--- config.mk ---
export PLATFORM = asap7
export DESIGN_NAME = pc_sequencer
export DESIGN_NICKNAME = d
export VERILOG_FILES = /design/src/rtl/cpu_pkg.sv /design/src/rtl/branch_resolve.sv /design/src/rtl/pc_sequencer.sv
export SDC_FILE = /design/constraint.sdc
export NUM_CORES = 1
export LEC_CHECK = 0
export BUFFER_PORTS_ARGS = -buffer_cell BUFx4_ASAP7_75t_R
export CAP_MARGIN = 20
export CORE_ASPECT_RATIO = 0.6
export CORE_UTILIZATION = 35
export CORNER = TC
export CTS_BUF_LIST = BUFx2_ASAP7_75t_R BUFx4_ASAP7_75t_R BUFx8_ASAP7_75t_R
export DETAILED_ROUTE_END_ITERATION = 16
export SLEW_MARGIN = 20
export SYNTH_ARGS = -nofsm -noshare
export SYNTH_HDL_FRONTEND = slang
export SYNTH_SLANG_ARGS = --single-unit
--- constraint.sdc ---
# times in ps, capacitances in fF
create_clock -name clk -period 500 [get_ports clk]
set_input_delay 50 -clock clk [delete_from_list [all_inputs] [get_ports clk]]
set_output_delay 50 -clock clk [all_outputs]
set_load 0.5 [all_outputs]
--- src/rtl/cpu_pkg.sv ---
`default_nettype none
// ============================================================================
// Module      : cpu_pkg
// Description : Shared types and constants for the PC sequencer slice.
//               branch_t    - 3-bit branch class from the decoder
//               seq_state_t - sequencer FSM states
//               fault_t     - fault code reported when the sequencer halts
//               INSTR_BYTES - size of one instruction in bytes
// Revision    : 1.0 - initial release
// ============================================================================
package cpu_pkg;

  localparam int unsigned INSTR_BYTES = 4;

  typedef enum logic [2:0] {
    BR_NONE = 3'b000,
    BR_JAL  = 3'b001,
    BR_JALR = 3'b010,
    BR_RSVD = 3'b011,
    BR_BEQ  = 3'b100,
    BR_BNE  = 3'b101,
    BR_BLT  = 3'b110,
    BR_BGE  = 3'b111
  } branch_t;

  typedef enum logic [1:0] {
    ST_IDLE  = 2'b00,
    ST_FETCH = 2'b01,
    ST_EXEC  = 2'b10,
    ST_HALT  = 2'b11
  } seq_state_t;

  typedef enum logic [1:0] {
    FAULT_NONE     = 2'b00,
    FAULT_MISALIGN = 2'b01,
    FAULT_TIMEOUT  = 2'b10
  } fault_t;

endpackage : cpu_pkg
`default_nettype wire

--- src/rtl/branch_resolve.sv ---
`default_nettype none
// ============================================================================
// Module      : branch_resolve
// Description : Combinational branch decision and next-PC computation.
//   branch  in  3   branch class (see cpu_pkg::branch_t)
//   zero    in  1   ALU result == 0
//   less    in  1   ALU less-than
//   pc      in  32  PC of the executing instruction
//   rs1     in  32  jalr base register
//   imm     in  32  sign-extended immediate
//   taken   out 1   control transfer happens
//   next_pc out 32  address of the next instruction
// Revision    : 1.0 - initial release
// ============================================================================
module branch_resolve
  import cpu_pkg::*;
(
  input  logic [2:0]  branch,
  input  logic        zero,
  input  logic        less,
  input  logic [31:0] pc,
  input  logic [31:0] rs1,
  input  logic [31:0] imm,
  output logic        taken,
  output logic [31:0] next_pc
);

  branch_t     w_br;
  logic [31:0] w_seq_pc;
  logic [31:0] w_rel_pc;
  logic [31:0] w_jalr_sum;

  assign w_br = branch_t'(branch);

  // All sums wrap naturally at 32 bits.
  assign w_seq_pc   = pc + 32'(INSTR_BYTES);
  assign w_rel_pc   = pc + imm;
  assign w_jalr_sum = rs1 + imm;

  // The reserved encoding behaves like "no branch".
  always_comb begin
    taken = 1'b0;
    case (w_br)
      BR_JAL, BR_JALR: taken = 1'b1;
      BR_BEQ:          taken = zero;
      BR_BNE:          taken = ~zero;
      BR_BLT:          taken = less;
      BR_BGE:          taken = ~less;
      default:         taken = 1'b0;
    endcase
  end

  // jalr drops bit 0 of the target; bit 1 survives and is caught upstream
  // as a misaligned target.
  always_comb begin
    next_pc = w_seq_pc;
    if (taken) begin
      if (w_br == BR_JALR) begin
        next_pc = {w_jalr_sum[31:1], 1'b0};
      end else begin
        next_pc = w_rel_pc;
      end
    end
  end

endmodule : branch_resolve
`default_nettype wire

--- src/rtl/pc_sequencer.sv ---
`default_nettype none
// ============================================================================
// Module      : pc_sequencer
// Description : Fetch/execute sequencer. Requests an instruction at pc,
//               holds it for the datapath until exec_done, then advances pc
//               to the resolved next PC and counts the retirement. Halts on
//               halt_req, misaligned target or fetch timeout.
//   clk          in  1   clock, rising edge
//   rst_n        in  1   asynchronous active-low reset
//   imem_req     out 1   fetch request (FETCH state)
//   imem_addr    out 32  fetch address (= pc)
//   imem_ready   in  1   imem_rdata valid this cycle
//   imem_rdata   in  32  fetched instruction
//   instr        out 32  registered instruction to the datapath
//   instr_valid  out 1   instr is executing (EXEC state)
//   branch       in  3   branch class
//   zero, less   in  1   ALU flags
//   rs1, imm     in  32  jalr base / sign-extended immediate
//   exec_done    in  1   datapath finished the current instruction
//   halt_req     in  1   halt after this instruction (sampled with exec_done)
//   pc           out 32  current PC
//   retire_cnt   out 32  retired-instruction count
//   halted       out 1   in HALT state
//   fault        out 2   00 none, 01 misaligned target, 10 fetch timeout
// Revision    : 1.0 - initial release
// ============================================================================
module pc_sequencer
  import cpu_pkg::*;
#(
  parameter logic [31:0] RESET_PC     = 32'h0000_0000,
  parameter int unsigned IMEM_TIMEOUT = 16  // must be >= 1
) (
  input  logic        clk,
  input  logic        rst_n,
  output logic        imem_req,
  output logic [31:0] imem_addr,
  input  logic        imem_ready,
  input  logic [31:0] imem_rdata,
  output logic [31:0] instr,
  output logic        instr_valid,
  input  logic [2:0]  branch,
  input  logic        zero,
  input  logic        less,
  input  logic [31:0] rs1,
  input  logic [31:0] imm,
  input  logic        exec_done,
  input  logic        halt_req,
  output logic [31:0] pc,
  output logic [31:0] retire_cnt,
  output logic        halted,
  output logic [1:0]  fault
);

  localparam int unsigned c_WAIT_W = (IMEM_TIMEOUT > 1) ? $clog2(IMEM_TIMEOUT) : 1;
  localparam logic [c_WAIT_W-1:0] c_WAIT_LAST = c_WAIT_W'(IMEM_TIMEOUT - 1);
  localparam logic [c_WAIT_W-1:0] c_WAIT_ONE  = c_WAIT_W'(1);

  seq_state_t          r_state;
  seq_state_t          w_state_next;
  logic [c_WAIT_W-1:0] r_wait_cnt;
  logic [31:0]         r_pc;
  logic [31:0]         r_retire_cnt;
  logic [31:0]         r_instr;
  fault_t              r_fault;

  logic                w_taken;
  logic [31:0]         w_next_pc;
  logic                w_capture;
  logic                w_retire;
  logic                w_misalign;
  logic                w_timeout;

  branch_resolve u_branch_resolve (
    .branch  (branch),
    .zero    (zero),
    .less    (less),
    .pc      (r_pc),
    .rs1     (rs1),
    .imm     (imm),
    .taken   (w_taken),
    .next_pc (w_next_pc)
  );

  // --------------------------------------------------------------------------
  // State register
  // --------------------------------------------------------------------------
  always_ff @(posedge clk or negedge rst_n) begin
    if (!rst_n) begin
      r_state <= ST_IDLE;
    end else begin
      r_state <= w_state_next;
    end
  end

  // --------------------------------------------------------------------------
  // Next-state and control strobes. Inputs are only looked at in the state
  // that owns them, so stray strobes elsewhere fall through untouched.
  // --------------------------------------------------------------------------
  always_comb begin
    w_state_next = r_state;
    w_capture    = 1'b0;
    w_retire     = 1'b0;
    w_misalign   = 1'b0;
    w_timeout    = 1'b0;
    case (r_state)
      ST_IDLE: begin
        w_state_next = ST_FETCH;
      end
      ST_FETCH: begin
        if (imem_ready) begin
          w_capture    = 1'b1;
          w_state_next = ST_EXEC;
        end else if (r_wait_cnt == c_WAIT_LAST) begin
          w_timeout    = 1'b1;
          w_state_next = ST_HALT;
        end
      end
      ST_EXEC: begin
        if (exec_done) begin
          w_retire = 1'b1;
          // pc is always word aligned, so only a redirect can misalign.
          w_misalign = w_taken && (w_next_pc[1:0] != 2'b00);
          if (w_misalign || halt_req) begin
            w_state_next = ST_HALT;
          end else begin
            w_state_next = ST_FETCH;
          end
        end
      end
      ST_HALT: begin
        w_state_next = ST_HALT;
      end
      default: begin
        w_state_next = ST_IDLE;
      end
    endcase
  end

  // --------------------------------------------------------------------------
  // Datapath registers
  // --------------------------------------------------------------------------
  always_ff @(posedge clk or negedge rst_n) begin
    if (!rst_n) begin
      r_wait_cnt   <= '0;
      r_pc         <= RESET_PC;
      r_retire_cnt <= 32'd0;
      r_instr      <= 32'd0;
      r_fault      <= FAULT_NONE;
    end else begin
      // Counts FETCH cycles; zero on every entry into FETCH.
      if (r_state == ST_FETCH) begin
        r_wait_cnt <= r_wait_cnt + c_WAIT_ONE;
      end else begin
        r_wait_cnt <= '0;
      end

      if (w_capture) begin
        r_instr <= imem_rdata;
      end

      // A misaligned target still retires, but pc keeps the faulting
      // instruction's address for post-mortem.
      if (w_retire) begin
        r_retire_cnt <= r_retire_cnt + 32'd1;
        if (!w_misalign) begin
          r_pc <= w_next_pc;
        end
      end

      if (w_misalign) begin
        r_fault <= FAULT_MISALIGN;
      end else if (w_timeout) begin
        r_fault <= FAULT_TIMEOUT;
      end
    end
  end

  // --------------------------------------------------------------------------
  // Outputs: registers or pure state decode only
  // --------------------------------------------------------------------------
  assign imem_req    = (r_state == ST_FETCH);
  assign instr_valid = (r_state == ST_EXEC);
  assign halted      = (r_state == ST_HALT);
  assign imem_addr   = r_pc;
  assign pc          = r_pc;
  assign retire_cnt  = r_retire_cnt;
  assign instr       = r_instr;
  assign fault       = r_fault;

endmodule : pc_sequencer
`default_nettype wire

# [Word-level counts from Yosys, hierarchy flattened]
# Index checks and enable logic that the tools add are counted.
# W data, S select, Z words.
[word_totals] ff_bits=104 inputBits=106 output_inout_bits=133 word_cells=54
[classes] n_addsub=5 eq_ne=12 n_mux=20 bitwise_logic=3 reduce_logical=8
[ops] cell="$add A32 B32 Y32" count=2
[ops] cell="$mux W32" count=2
[ops] cell="$add A32 B1 Y32 const B" count=1
[ops] cell="$add A32 B3 Y32 const B" count=1
[ops] cell="$eq A3 B3 Y1 const B" count=4
[ops] cell="$mux W2" count=6
[ops] cell="$mux W1" count=9
[ops] cell="$pmux W2 S4" count=1
[ops] cell="$pmux W1 S5" count=1
[ops] cell="$add A4 B1 Y4 const B" count=1
[ops] cell="$eq A2 B2 Y1 const B" count=2
[ops] cell="$eq A4 B4 Y1 const B" count=1
[ops] cell="$mux W4" count=1
[ops] cell="$reduce_and A2 Y1" count=2
[ops] cell="$reduce_bool A2 Y1" count=2
[ops] cell="$eq A3 B1 Y1 const B" count=1
[ops] cell="$eq A3 B2 Y1 const B" count=1
[ops] cell="$ne A3 B1 Y1 const B" count=1
[ops] cell="$not A1 Y1" count=3
[ops] cell="$eq A2 B1 Y1 const B" count=1
[ops] cell="$logic_not A2 Y1" count=1
[ops] cell="$ne A2 B1 Y1 const B" count=1
[ops] cell="$reduce_or A2 Y1" count=1
[ops] cell="$logic_and A1 B1 Y1" count=1
[ops] cell="$logic_or A1 B1 Y1" count=1

# [Longest topological paths before layout]
# Gate-level depths: netlist of run 1.
[logic_depth] ltp_word=10 depth_mapped=14

# [Hierarchy]
# A second synthesis of run 1 with hierarchy kept.
[unflattened] cells_unflattened=1373 area_unflattened_um2=169.638
[by_module_without_submodules] module="branch_resolve" instances=1 cells_per_inst=869 area_per_inst_um2=97.307 seq_area_each_um2=0.000
[by_module_without_submodules] module="pc_sequencer" instances=1 cells_per_inst=504 area_per_inst_um2=72.331 seq_area_each_um2=39.424

# [Least setup slack after synthesis of run 1]
# No wires, ideal clock.
[synth_path] kind="reg-to-reg" start="register r_pc[4], in the netlist imem_addr[4]" end="register r_pc[30], in the netlist imem_addr[30]" setup_ps=8.4 arrival_ps=516.9 required_ps=491.6 slack_ps=-25.2 stages_incl_launch_ff=11 path_buffers=0 period_less_slack_ps=525.2 cell_sequence="DFFASRHQNx1 -> OR5x1 -> OR4x1 -> OR4x1 -> OR4x1 -> OR2x2 -> OR3x1 -> OR4x1 -> OR4x1 -> OA211x2 -> OA21x2"
[synth_between] elab_chain_len=3 elab_cells_between_ends=4 cone_classes="add/sub: 2; mux: 2"
[synth_rtl] element="start: declaration" line="pc_sequencer.sv:61" text="logic [31:0] r_pc;"
[synth_rtl] element="start signal: assignment" line="pc_sequencer.sv:166" text="r_pc <= w_next_pc;"
[synth_rtl] element="$add A32 B32 Y32" line="branch_resolve.sv:37" text="assign w_rel_pc = pc + imm;"
[synth_rtl] element="$mux W32" line="branch_resolve.sv:58" text="if (w_br == BR_JALR) begin"
[synth_rtl] element="$mux W32 (*)" line="branch_resolve.sv:57" text="if (taken) begin"
# Mark *: on every way between the ends. The rest lies on a longest branch, timed or not.
# A chain may end at the register's enable or synchronous reset.

# [Final worst setup path of run 1]
[layout_path] start="register r_state[0]" end="register r_retire_cnt[30], in the netlist retire_cnt[30]"
[layout_between] elab_chain_len=2
[layout_rtl] element="start: declaration" line="pc_sequencer.sv:58" text="seq_state_t r_state;"
[layout_rtl] element="start signal: assignment" line="pc_sequencer.sv:91" text="r_state <= w_state_next;"
[layout_rtl] element="$eq A2 B2 Y1" line="pc_sequencer.sv:105" text="case (r_state)"
[layout_rtl] element="$mux W1" line="pc_sequencer.sv:105"
[layout_rtl] element="end signal: assignment" line="pc_sequencer.sv:164" text="r_retire_cnt <= r_retire_cnt + 32'd1;"
[layout_rtl] element="end: declaration" line="pc_sequencer.sv:62" text="logic [31:0] r_retire_cnt;"
# Every way passes these cells.

==> impl_metrics.json, run 1 <==
{
  "finalCriticalPeriod_ps": 483,
  "p_sw_share_pct": 36.4,
  "path_class": "reg -> reg",
  "io_pins": 239,
  "ys.warnings.count": 1,
  "via_per_inst": 7.67,
  "max_cap_violations": 0,
  "rsz0062_at_grt": "false",
  "cp_common_cell": "OR3x1",
  "slew_viol_final": 0,
  "grt_max_degree": 81,
  "stdcell_area_um2": 189,
  "syn_area_um2": 157,
  "overflow": 0,
  "synth_comb_area_leader": "compound AO/OA/AOI/OAI gates",
  "die_area_um2": 540,
  "slew_headroom_pct": 29.0,
  "fin_nets": 1664,
  "grt_pass1_wl_um": 6480,
  "clock_latency_ps": 59,
  "p_clk_share_pct": 29.0,
  "clockRootBuffer": "BUFx8",
  "fin_crit_sh_pct": 96.6,
  "postSynthCellCount": 1272,
  "yosys_most_used_dff": "DFFASRHQNx1",
  "p_seq_share_pct": 29.1,
  "path_clk_slew_ps": 20,
  "status": "finished clean",
  "post-route-drc-count": 0,
  "clk_path_buf_depth": 2,
  "slowest_delay_ps": 68,
  "antenna_left": 0,
  "synth-xor-area-share_pct": 16.1,
  "synth_seq_cells": 104,
  "synthSimpleGateAreaFrac_pct": 22.8,
  "cp_data_arrival_time_ps": 524,
  "cts_resized": 0,
  "wl_per_cell_um": 2.56,
  "antenna_cells": 0,
  "wl_m3_um": 1770,
  "port-buffer-count": 238,
  "gr-usage-all-layers_pct": 9.49,
  "start_util_pct": 35.5,
  "hold_viol": 0,
  "drt_iter0_drc": 346,
  "synth_compound_area_share_pct": 23.9,
  "core_um2": 443,
  "hpwl_um": 3570,
  "dr_total_vias": 13100,
  "power_w": 0.000589,
  "p_sw_w": 0.000214,
  "ir_worst_vdd_mv": 2.14,
  "synth_adder_area_share_pct": 3.77,
  "critPathLaunchType": "flop",
  "grt_pass1_vias": 11200,
  "dr.pass1.iters": 4,
  "wl_m2_um": 1950,
  "critPathMaxFanout": 5,
  "dp_cells": 1695,
  "synth.avg_cell_area_um2": 0.123,
  "postCtsHoldBufs": 0,
  "finClkSkew_ps": 4.28,
  "tightestPinTransition_ps": 227,
  "fin_cells": 1712,
  "ys_types": 39,
  "gp_congestion": 0.612,
  "powerDensity_nw_per_um2": 3120,
  "cp.required_ps": 541,
  "numClockSinks": 104,
  "fmaxAchievable_mhz": 2070,
  "row_count": 60,
  "hp-class": "in -> async",
  "wl_m4_um": 488,
  "p_leak_nw": 167,
  "crit_chain": "INVx3 > OR3x1 > OR3x1 > OR2x2 > OR2x2 > OR5x1 > OR3x1 > OR5x1 > OR4x1 > OR3x1 > XNOR2x2",
  "final_common_cell": "BUFx4",
  "async_flop_share_pct": 100,
  "setup_viol": 0,
  "dieHeight_um": 18.4,
  "cts-buffers-inserted": 9,
  "endpoint_kind": "flop",
  "cts_tree": "built",
  "postLayoutCoreUtil_pct": 42.7,
  "htreeDepth": 3,
  "layout_common_cells": "BUFx4 (238), AO21x1 (172), AND2x2 (142)",
  "combPwrFrac_pct": 41.9,
  "seq_area_frac_synth_pct": 25.1,
  "synthToLayoutAreaGrowth_pct": 20.3,
  "die_w_um": 29.4,
  "power.internal_w": 0.000375,
  "drive_above_1_share_pct": 47.8,
  "wirelength_um": 4380,
  "postCtsSetupRepairBufs": 0,
  "placed_area_um2": 186,
  "slowest_stage": "DFFASRHQNx1"
}
==> power by group through the flow <==
stage	combinational, W	sequential, W	clock, W
floorplan	0.000185	0.000176	0
global placement	0.000244	0.000176	0
detailed placement	0.000245	0.000176	0
CTS	0.000245	0.000172	0.000176
global route	0.000258	0.000172	0.000183
finish	0.000247	0.000171	0.000171
==> kinds of logic after synthesis <==
| logic type | after synthesis |
|---|---|
| AO/OA/AOI/OAI | 344 |
| AND/OR/NAND/NOR | 391 |
| XOR/XNOR | 158 |
| buffers and inverters | 230 |
| other | 1 |
| adder cells (fa/ha/maj) | 44 |
| flip-flops | 104 |
==> registers in the layout, summed over array words and instances (netlist names) <==
register,count
fault,2
imem_addr,32
instr,32
r_state,2
r_wait_cnt,4
retire_cnt,32
==> synth_stat cells, drive strengths merged (9+ instances only) <==
library cell  count  share of area, %
AND2            142               7.9
AND3             50               2.8
AND4             27               1.8
AO21            172               9.6
AO22              9              0.75
AO221            28               2.6
AO32             10              0.74
AOI21            17               1.3
BUF              97               4.6
DFFASRHQN       104                25
INV             133               3.7
MAJ              42               3.5
NAND2            42               2.3
NOR2             20               1.1
OA21             36               2.3
OA211            27               2.0
OAI21            18               1.3
OR2              40               2.2
OR3              33               1.8
OR4              16               1.0
OR5              13              0.97
XNOR2           103                11
XOR2             55               5.6
==> stage by stage <==
stage | setup TNS (ps) | hold WS, ps | worst slack, ps
6_report | 0 | 7.42 | 16.8
3_3_place_gp | -1.49 | 58.6 | -1.49
5_1_grt | 0 | 4.82 | 3.79
4_1_cts | 0 | 19.1 | 17.1
2_1_floorplan | -18.1 | 28.8 | -14.2
3_5_place_dp | -4.91 | 61.0 | -4.91
==> critical path: cells and delay by family, from the launching register on <==
family	cells	cell delay [ps]
and+or+nand+nor	9	352
xor gates and xnor gates	1	29
buffers and inverters	1	14
DFF	1	68
==> cell type report <==
| cell class | instances | area, um2 |
|---|---|---|
| Clock buffer | 10 | 1.75 |
| Sequential cell | 104 | 39.4 |
| Clock inverter | 6 | 1.02 |
| Tap cell | 151 | 4.40 |
| Tie cell | 104 | 4.55 |
| Inverter | 133 | 5.85 |
| Fill cell | 2356 | 254 |
| Multi-Input combinational cell | 937 | 105 |
| Timing Repair Buffer | 267 | 27.3 |
==> per-layer routing <==
| layer | vias to the layer above | track usage, % | share of wire (%) |
|---|---|---|---|
| M7 | - | 0 | 0 |
| M6 | 2 | 0 | 0 |
| M5 | 2 | 2.29 | 4.0 |
| M4 | 184 | 3.29 | 11 |
| M3 | 951 | 15.6 | 40 |
| M2 | 7188 | 25.9 | 45 |
| M1 | 4802 | - | - |
==> path summary, 6_finish.rpt <==
kind                            startpoint             end  slack, ps  depth (start not counted)
worst min register to register    fault[1]        fault[1]         61                          1
max in group asynchronous            rst_n   imem_addr[25]        338                          3
worst max-delay path            r_state[0]  retire_cnt[30]         17                         11
min in group clk                 exec_done      r_state[0]         23                          3
worst min-delay path                 rst_n   imem_addr[27]          7                          1
worst max register to register  r_state[0]  retire_cnt[30]         17                         11
Note: power is estimated with default switching activity, not from simulation.
==> run 2, diff against run 1 <==
--- a/config.mk
+++ b/config.mk
@@ -12,6 +12,7 @@
 export CORNER = TC
 export CTS_BUF_LIST = BUFx2_ASAP7_75t_R BUFx4_ASAP7_75t_R BUFx8_ASAP7_75t_R
 export DETAILED_ROUTE_END_ITERATION = 16
+export MAX_ROUTING_LAYER = M5
 export SLEW_MARGIN = 20
 export SYNTH_ARGS = -nofsm -noshare
 export SYNTH_HDL_FRONTEND = slang
==> constraint.sdc (replaced) <==
# times in ps, capacitances in fF
create_clock -name clk -period 500 [get_ports clk]
set_input_delay 25 -clock clk [delete_from_list [all_inputs] [get_ports clk]]
set_output_delay 25 -clock clk [all_outputs]
set_load 0.5 [all_outputs]
==> run 2 against run 1 <==
The run now ends with hold timing unresolved. Sequential share of layout area is essentially flat. Sequential power is essentially flat. Die area is the same. Cell count is essentially flat. Combinational power is essentially flat. Register-to-register slack is essentially flat. First-iteration DRC count shrank 5.2%. Utilization shrank 0.079 points. Sequential cell count is the same. Hold slack lost 14 ps. Largest cell class unchanged. Largest power group unchanged.
==> impl_metrics.json, run 2 (synthesis results as in run 1) <==
{
  "overflow": 0,
  "wirelength_um": 4350,
  "post-route-drc-count": 0,
  "cts_resized": 0,
  "hpwl_um": 3560,
  "fin_cells": 1711,
  "final_common_cell": "BUFx4",
  "synthToLayoutAreaGrowth_pct": 20.0,
  "p_leak_nw": 167,
  "cp.required_ps": 541,
  "dp_cells": 1692,
  "max_cap_violations": 0,
  "drive_above_1_share_pct": 47.8,
  "dp_slack_ps": 19.3,
  "layout_common_cells": "BUFx4 (238), AO21x1 (172), AND2x2 (142)",
  "grt_max_degree": 74,
  "hp-class": "in -> async",
  "status": "finished with violations",
  "hold_viol": 4,
  "critPathMaxFanout": 5,
  "clock_latency_ps": 59,
  "port-buffer-count": 238,
  "wl_m3_um": 1780,
  "cts-buffers-inserted": 9,
  "finalCriticalPeriod_ps": 484,
  "powerDensity_nw_per_um2": 3140,
  "slew_headroom_pct": 19.1,
  "fin_crit_sh_pct": 96.7,
  "die_area_um2": 540,
  "via_per_inst": 7.60,
  "dieHeight_um": 18.4,
  "wl_m4_um": 407,
  "critPathLaunchType": "flop",
  "tightestPinTransition_ps": 259,
  "endpoint_kind": "flop",
  "ir_worst_vdd_mv": 2.72,
  "clk_path_buf_depth": 2,
  "numClockSinks": 104,
  "antenna_left": 0,
  "grt_pass1_wl_um": 6480,
  "rsz0062_at_grt": "false",
  "gp_congestion": 0.694,
  "clockRootBuffer": "BUFx8",
  "violations": "hold timing",
  "core_um2": 443,
  "dr_total_vias": 13000,
  "hold-worst-slack_ps": -6.45,
  "cp_data_arrival_time_ps": 525,
  "wl_per_cell_um": 2.54,
  "drt_iter0_drc": 328,
  "grt_pass1_vias": 11300,
  "start_util_pct": 35.5,
  "die_w_um": 29.4,
  "io_pins": 239,
  "antenna_cells": 0,
  "fmaxAchievable_mhz": 2070,
  "fin_nets": 1663,
  "placed_area_um2": 185,
  "finClkSkew_ps": 4.67,
  "stdcell_area_um2": 189,
  "row_count": 60,
  "path_class": "reg -> reg",
  "setup_ws_ps": 16.3,
  "dr.pass1.iters": 4,
  "cts_tree": "built",
  "wl_m2_um": 2000,
  "path_clk_slew_ps": 21,
  "htreeDepth": 3,
  "setup_viol": 0,
  "slew_viol_final": 0,
  "power_w": 0.000593,
  "gr-usage-all-layers_pct": 12.4
}
## run 2: routing by layer
layer / vias up / track usage [%] / part of all wire [%]
M1: 4800 / - / -
M2: 7210 / 26.2 / 46
M3: 811 / 15.7 / 41
M4: 188 / 2.72 / 9.3
M5: 0 / 2.16 / 3.7
M6: 0 / - / 0
M7: - / - / 0
## run 2: cell type report
class | count | area [um2]
Fill cell | 2318 | 254
Multi-Input combinational cell | 937 | 105
Sequential cell | 104 | 39.4
Tie cell | 104 | 4.55
Clock buffer | 9 | 1.57
Tap cell | 151 | 4.40
Clock inverter | 7 | 1.44
Inverter | 133 | 5.85
Timing Repair Buffer | 266 | 26.7
## run 2: power by group
part | internal (W) | switching, W | leakage, nW
sequential | 0.000167 | 0.00000447 | 17.0
combinational | 0.000130 | 0.000114 | 146
clock | 0.0000727 | 0.000104 | 3.28
## run 2: final timing paths
kind / start / endpoint / slack (ps) / depth (start not counted)
hold / removal: rst_n / retire_cnt[31] / -6 / 2
setup / recovery: r_state[0] / retire_cnt[30] / 16 / 11
min in group clk: imem_rdata[7] / instr[7] / 7 / 3
setup reg to reg: r_state[0] / retire_cnt[30] / 16 / 11
hold reg to reg: fault[1] / fault[1] / 61 / 1
max in group asynchronous: rst_n / imem_addr[29] / 317 / 3
## run 2: metrics by stage
step / TNS (ps) / util, %
after floorplan: -18.1 / -
after global placement: 0 / 41.9
after detailed placement: 0 / 41.9
after CTS: 0 / 42.6
after global routing: 0 / 42.6
final: 0 / 42.6
## run 2: timing repair
item                                   CTS  global route
hold buffers                             3             0
setup buffers                            0             0
endpoints found under the hold margin   26             0
## run 2: critical path, stage by stage, from the launching register on
cell and delay [ps]:
DFFASRHQNx1 68, INVx3 14, OR3x1 34, OR3x1 37, OR2x2 28, OR2x2 30
OR5x1 44, OR3x1 41, OR5x1 64, OR4x1 44, OR3x1 31, XNOR2x2 29
==> run 3, diff against run 2 <==
--- a/config.mk
+++ b/config.mk
@@ -13,6 +13,7 @@
 export CTS_BUF_LIST = BUFx2_ASAP7_75t_R BUFx4_ASAP7_75t_R BUFx8_ASAP7_75t_R
 export DETAILED_ROUTE_END_ITERATION = 16
 export MAX_ROUTING_LAYER = M5
+export SETUP_SLACK_MARGIN = 50.0
 export SLEW_MARGIN = 20
 export SYNTH_ARGS = -nofsm -noshare
 export SYNTH_HDL_FRONTEND = slang
==> run 3 against run 2 <==
The flow now finishes without violations. Combinational power barely moved. Clock power barely moved. First-iteration DRC count fell by 1.8%.
==> impl_metrics.json, run 3 (synthesis results as in run 1) <==
{
  "gr-usage-all-layers_pct": 12.5,
  "numClockSinks": 104,
  "status": "finished clean",
  "synthToLayoutAreaGrowth_pct": 21.8,
  "power_w": 0.000597,
  "start_util_pct": 35.5,
  "cp_data_arrival_time_ps": 511,
  "p_seq_share_pct": 28.7,
  "crit_chain": "INVx1 > AND2x2 > FAx1 > INVx1 > MAJx2 > AO221x1 > AND3x2 > OA31x2 > AO221x1 > AO21x1 > XNOR2x2 > AO21x1 > XOR2x2 > OA21x2",
  "p_sw_w": 0.000225,
  "path_class": "reg -> reg",
  "setup_viol": 0,
  "slowest_stage": "DFFASRHQNx1",
  "dr.pass1.iters": 4,
  "drive_above_1_share_pct": 48.9,
  "layout_common_cells": "BUFx4 (238), AO21x1 (171), AND2x2 (142)",
  "dr_total_vias": 13200,
  "ir_worst_vdd_mv": 2.80,
  "final_common_cell": "BUFx4",
  "via_per_inst": 7.63,
  "crit_family": "compound AO/OA/AOI/OAI gates",
  "cts-buffers-inserted": 9,
  "grt_pass1_wl_um": 6550,
  "clk_path_buf_depth": 2,
  "postLayoutCoreUtil_pct": 43.2,
  "htreeDepth": 3,
  "grt_max_degree": 81,
  "grt_pass1_vias": 11400,
  "clockRootBuffer": "BUFx8",
  "r2r_start": "imem_addr[0]",
  "slew_headroom_pct": 29.1,
  "rsz0062_at_grt": "true",
  "io_pins": 239,
  "antenna_cells": 0,
  "critPathLaunchType": "flop",
  "hp-class": "in -> reg",
  "p_sw_share_pct": 37.8,
  "endpoint_kind": "flop",
  "overflow": 0,
  "wl_per_cell_um": 2.58,
  "dieHeight_um": 18.4,
  "cp.required_ps": 542,
  "row_count": 60,
  "hold_viol": 0,
  "p_clk_share_pct": 29.9,
  "finalCriticalPeriod_ps": 469,
  "placed_area_um2": 185,
  "path_clk_slew_ps": 22,
  "gp_congestion": 0.694,
  "powerDensity_nw_per_um2": 3120,
  "slew_viol_final": 0,
  "hold-worst-slack_ps": 6.83,
  "core_um2": 443,
  "combPwrFrac_pct": 41.4,
  "drt_iter0_drc": 322,
  "startpoint": "imem_addr[0]",
  "antenna_left": 0,
  "p_leak_nw": 173,
  "slowest_delay_ps": 63,
  "fmaxAchievable_mhz": 2130,
  "wirelength_um": 4480,
  "port-buffer-count": 238,
  "die_w_um": 29.4,
  "fin_nets": 1689,
  "max_cap_violations": 0,
  "path_buf_inv": 2,
  "hp-start": "imem_rdata[0]",
  "hpwl_um": 3620,
  "critPathMaxFanout": 3,
  "post-route-drc-count": 0,
  "setup-tns-final_ps": 0,
  "tightestPinTransition_ps": 227,
  "die_area_um2": 540,
  "stdcell_area_um2": 191,
  "cts_tree": "built",
  "power.internal_w": 0.000372,
  "fin_crit_sh_pct": 93.7,
  "finClkSkew_ps": 4.83,
  "clock_latency_ps": 60
}
-- run 3: final timing paths --
check                                end  slack, ps  cells after the start
hold / removal                  instr[0]          7                      3
min in group asynchronous  imem_addr[28]          9                      3
max in group asynchronous  imem_addr[25]        314                      5
setup reg to reg           imem_addr[30]         31                     14
setup / recovery           imem_addr[30]         31                     14
hold reg to reg                 fault[1]         60                      1
-- run 3: metal layers --
metal	wire, um	GRT usage, %
M2	2010	26.6
M3	1820	15.8
M4	456	2.73
M5	185	2.48
M6	0	-
M7	0	-
-- run 3: worst min-delay path, stage by stage --
cell and delay [ps]:
BUFx4 22, AND2x2 19, AO21x1 17
-- run 3: final cells by class --
class / count / area, um2
repair buffers: 292 / 29.4
clock buffers: 9 / 1.57
multi-input cells: 937 / 105
fillers: 2305 / 251
flip-flops and latches: 104 / 39.4
clock inverters: 7 / 1.46
tie cells: 104 / 4.55
inverters: 133 / 5.88
well taps: 151 / 4.40
-- run 3: power by group through the flow --
stage	clock network [W]	registers (W)	logic (W)
finish	0.000179	0.000171	0.000247
global route	0.000190	0.000172	0.000257
CTS	0.000182	0.000171	0.000245
detailed placement	0	0.000176	0.000244
global placement	0	0.000176	0.000243
floorplan	0	0.000176	0.000185
-- run 3: through the flow --
stage	instances	setup WS [ps]
after floorplan	1375	-11.8
after global placement	1691	20.0
after detailed placement	1691	18.8
after CTS	1720	33.8
after global routing	1737	22.2
final	1737	31.5
-- run 3: repair_timing --
item                       in CTS  in global routing
hold buffers                    3                  1
pin swaps                       6                 14
setup endpoints to repair       8                 16
setup buffers                  10                 15
gates resized for setup         1                  6
hold endpoints to repair       16                 21
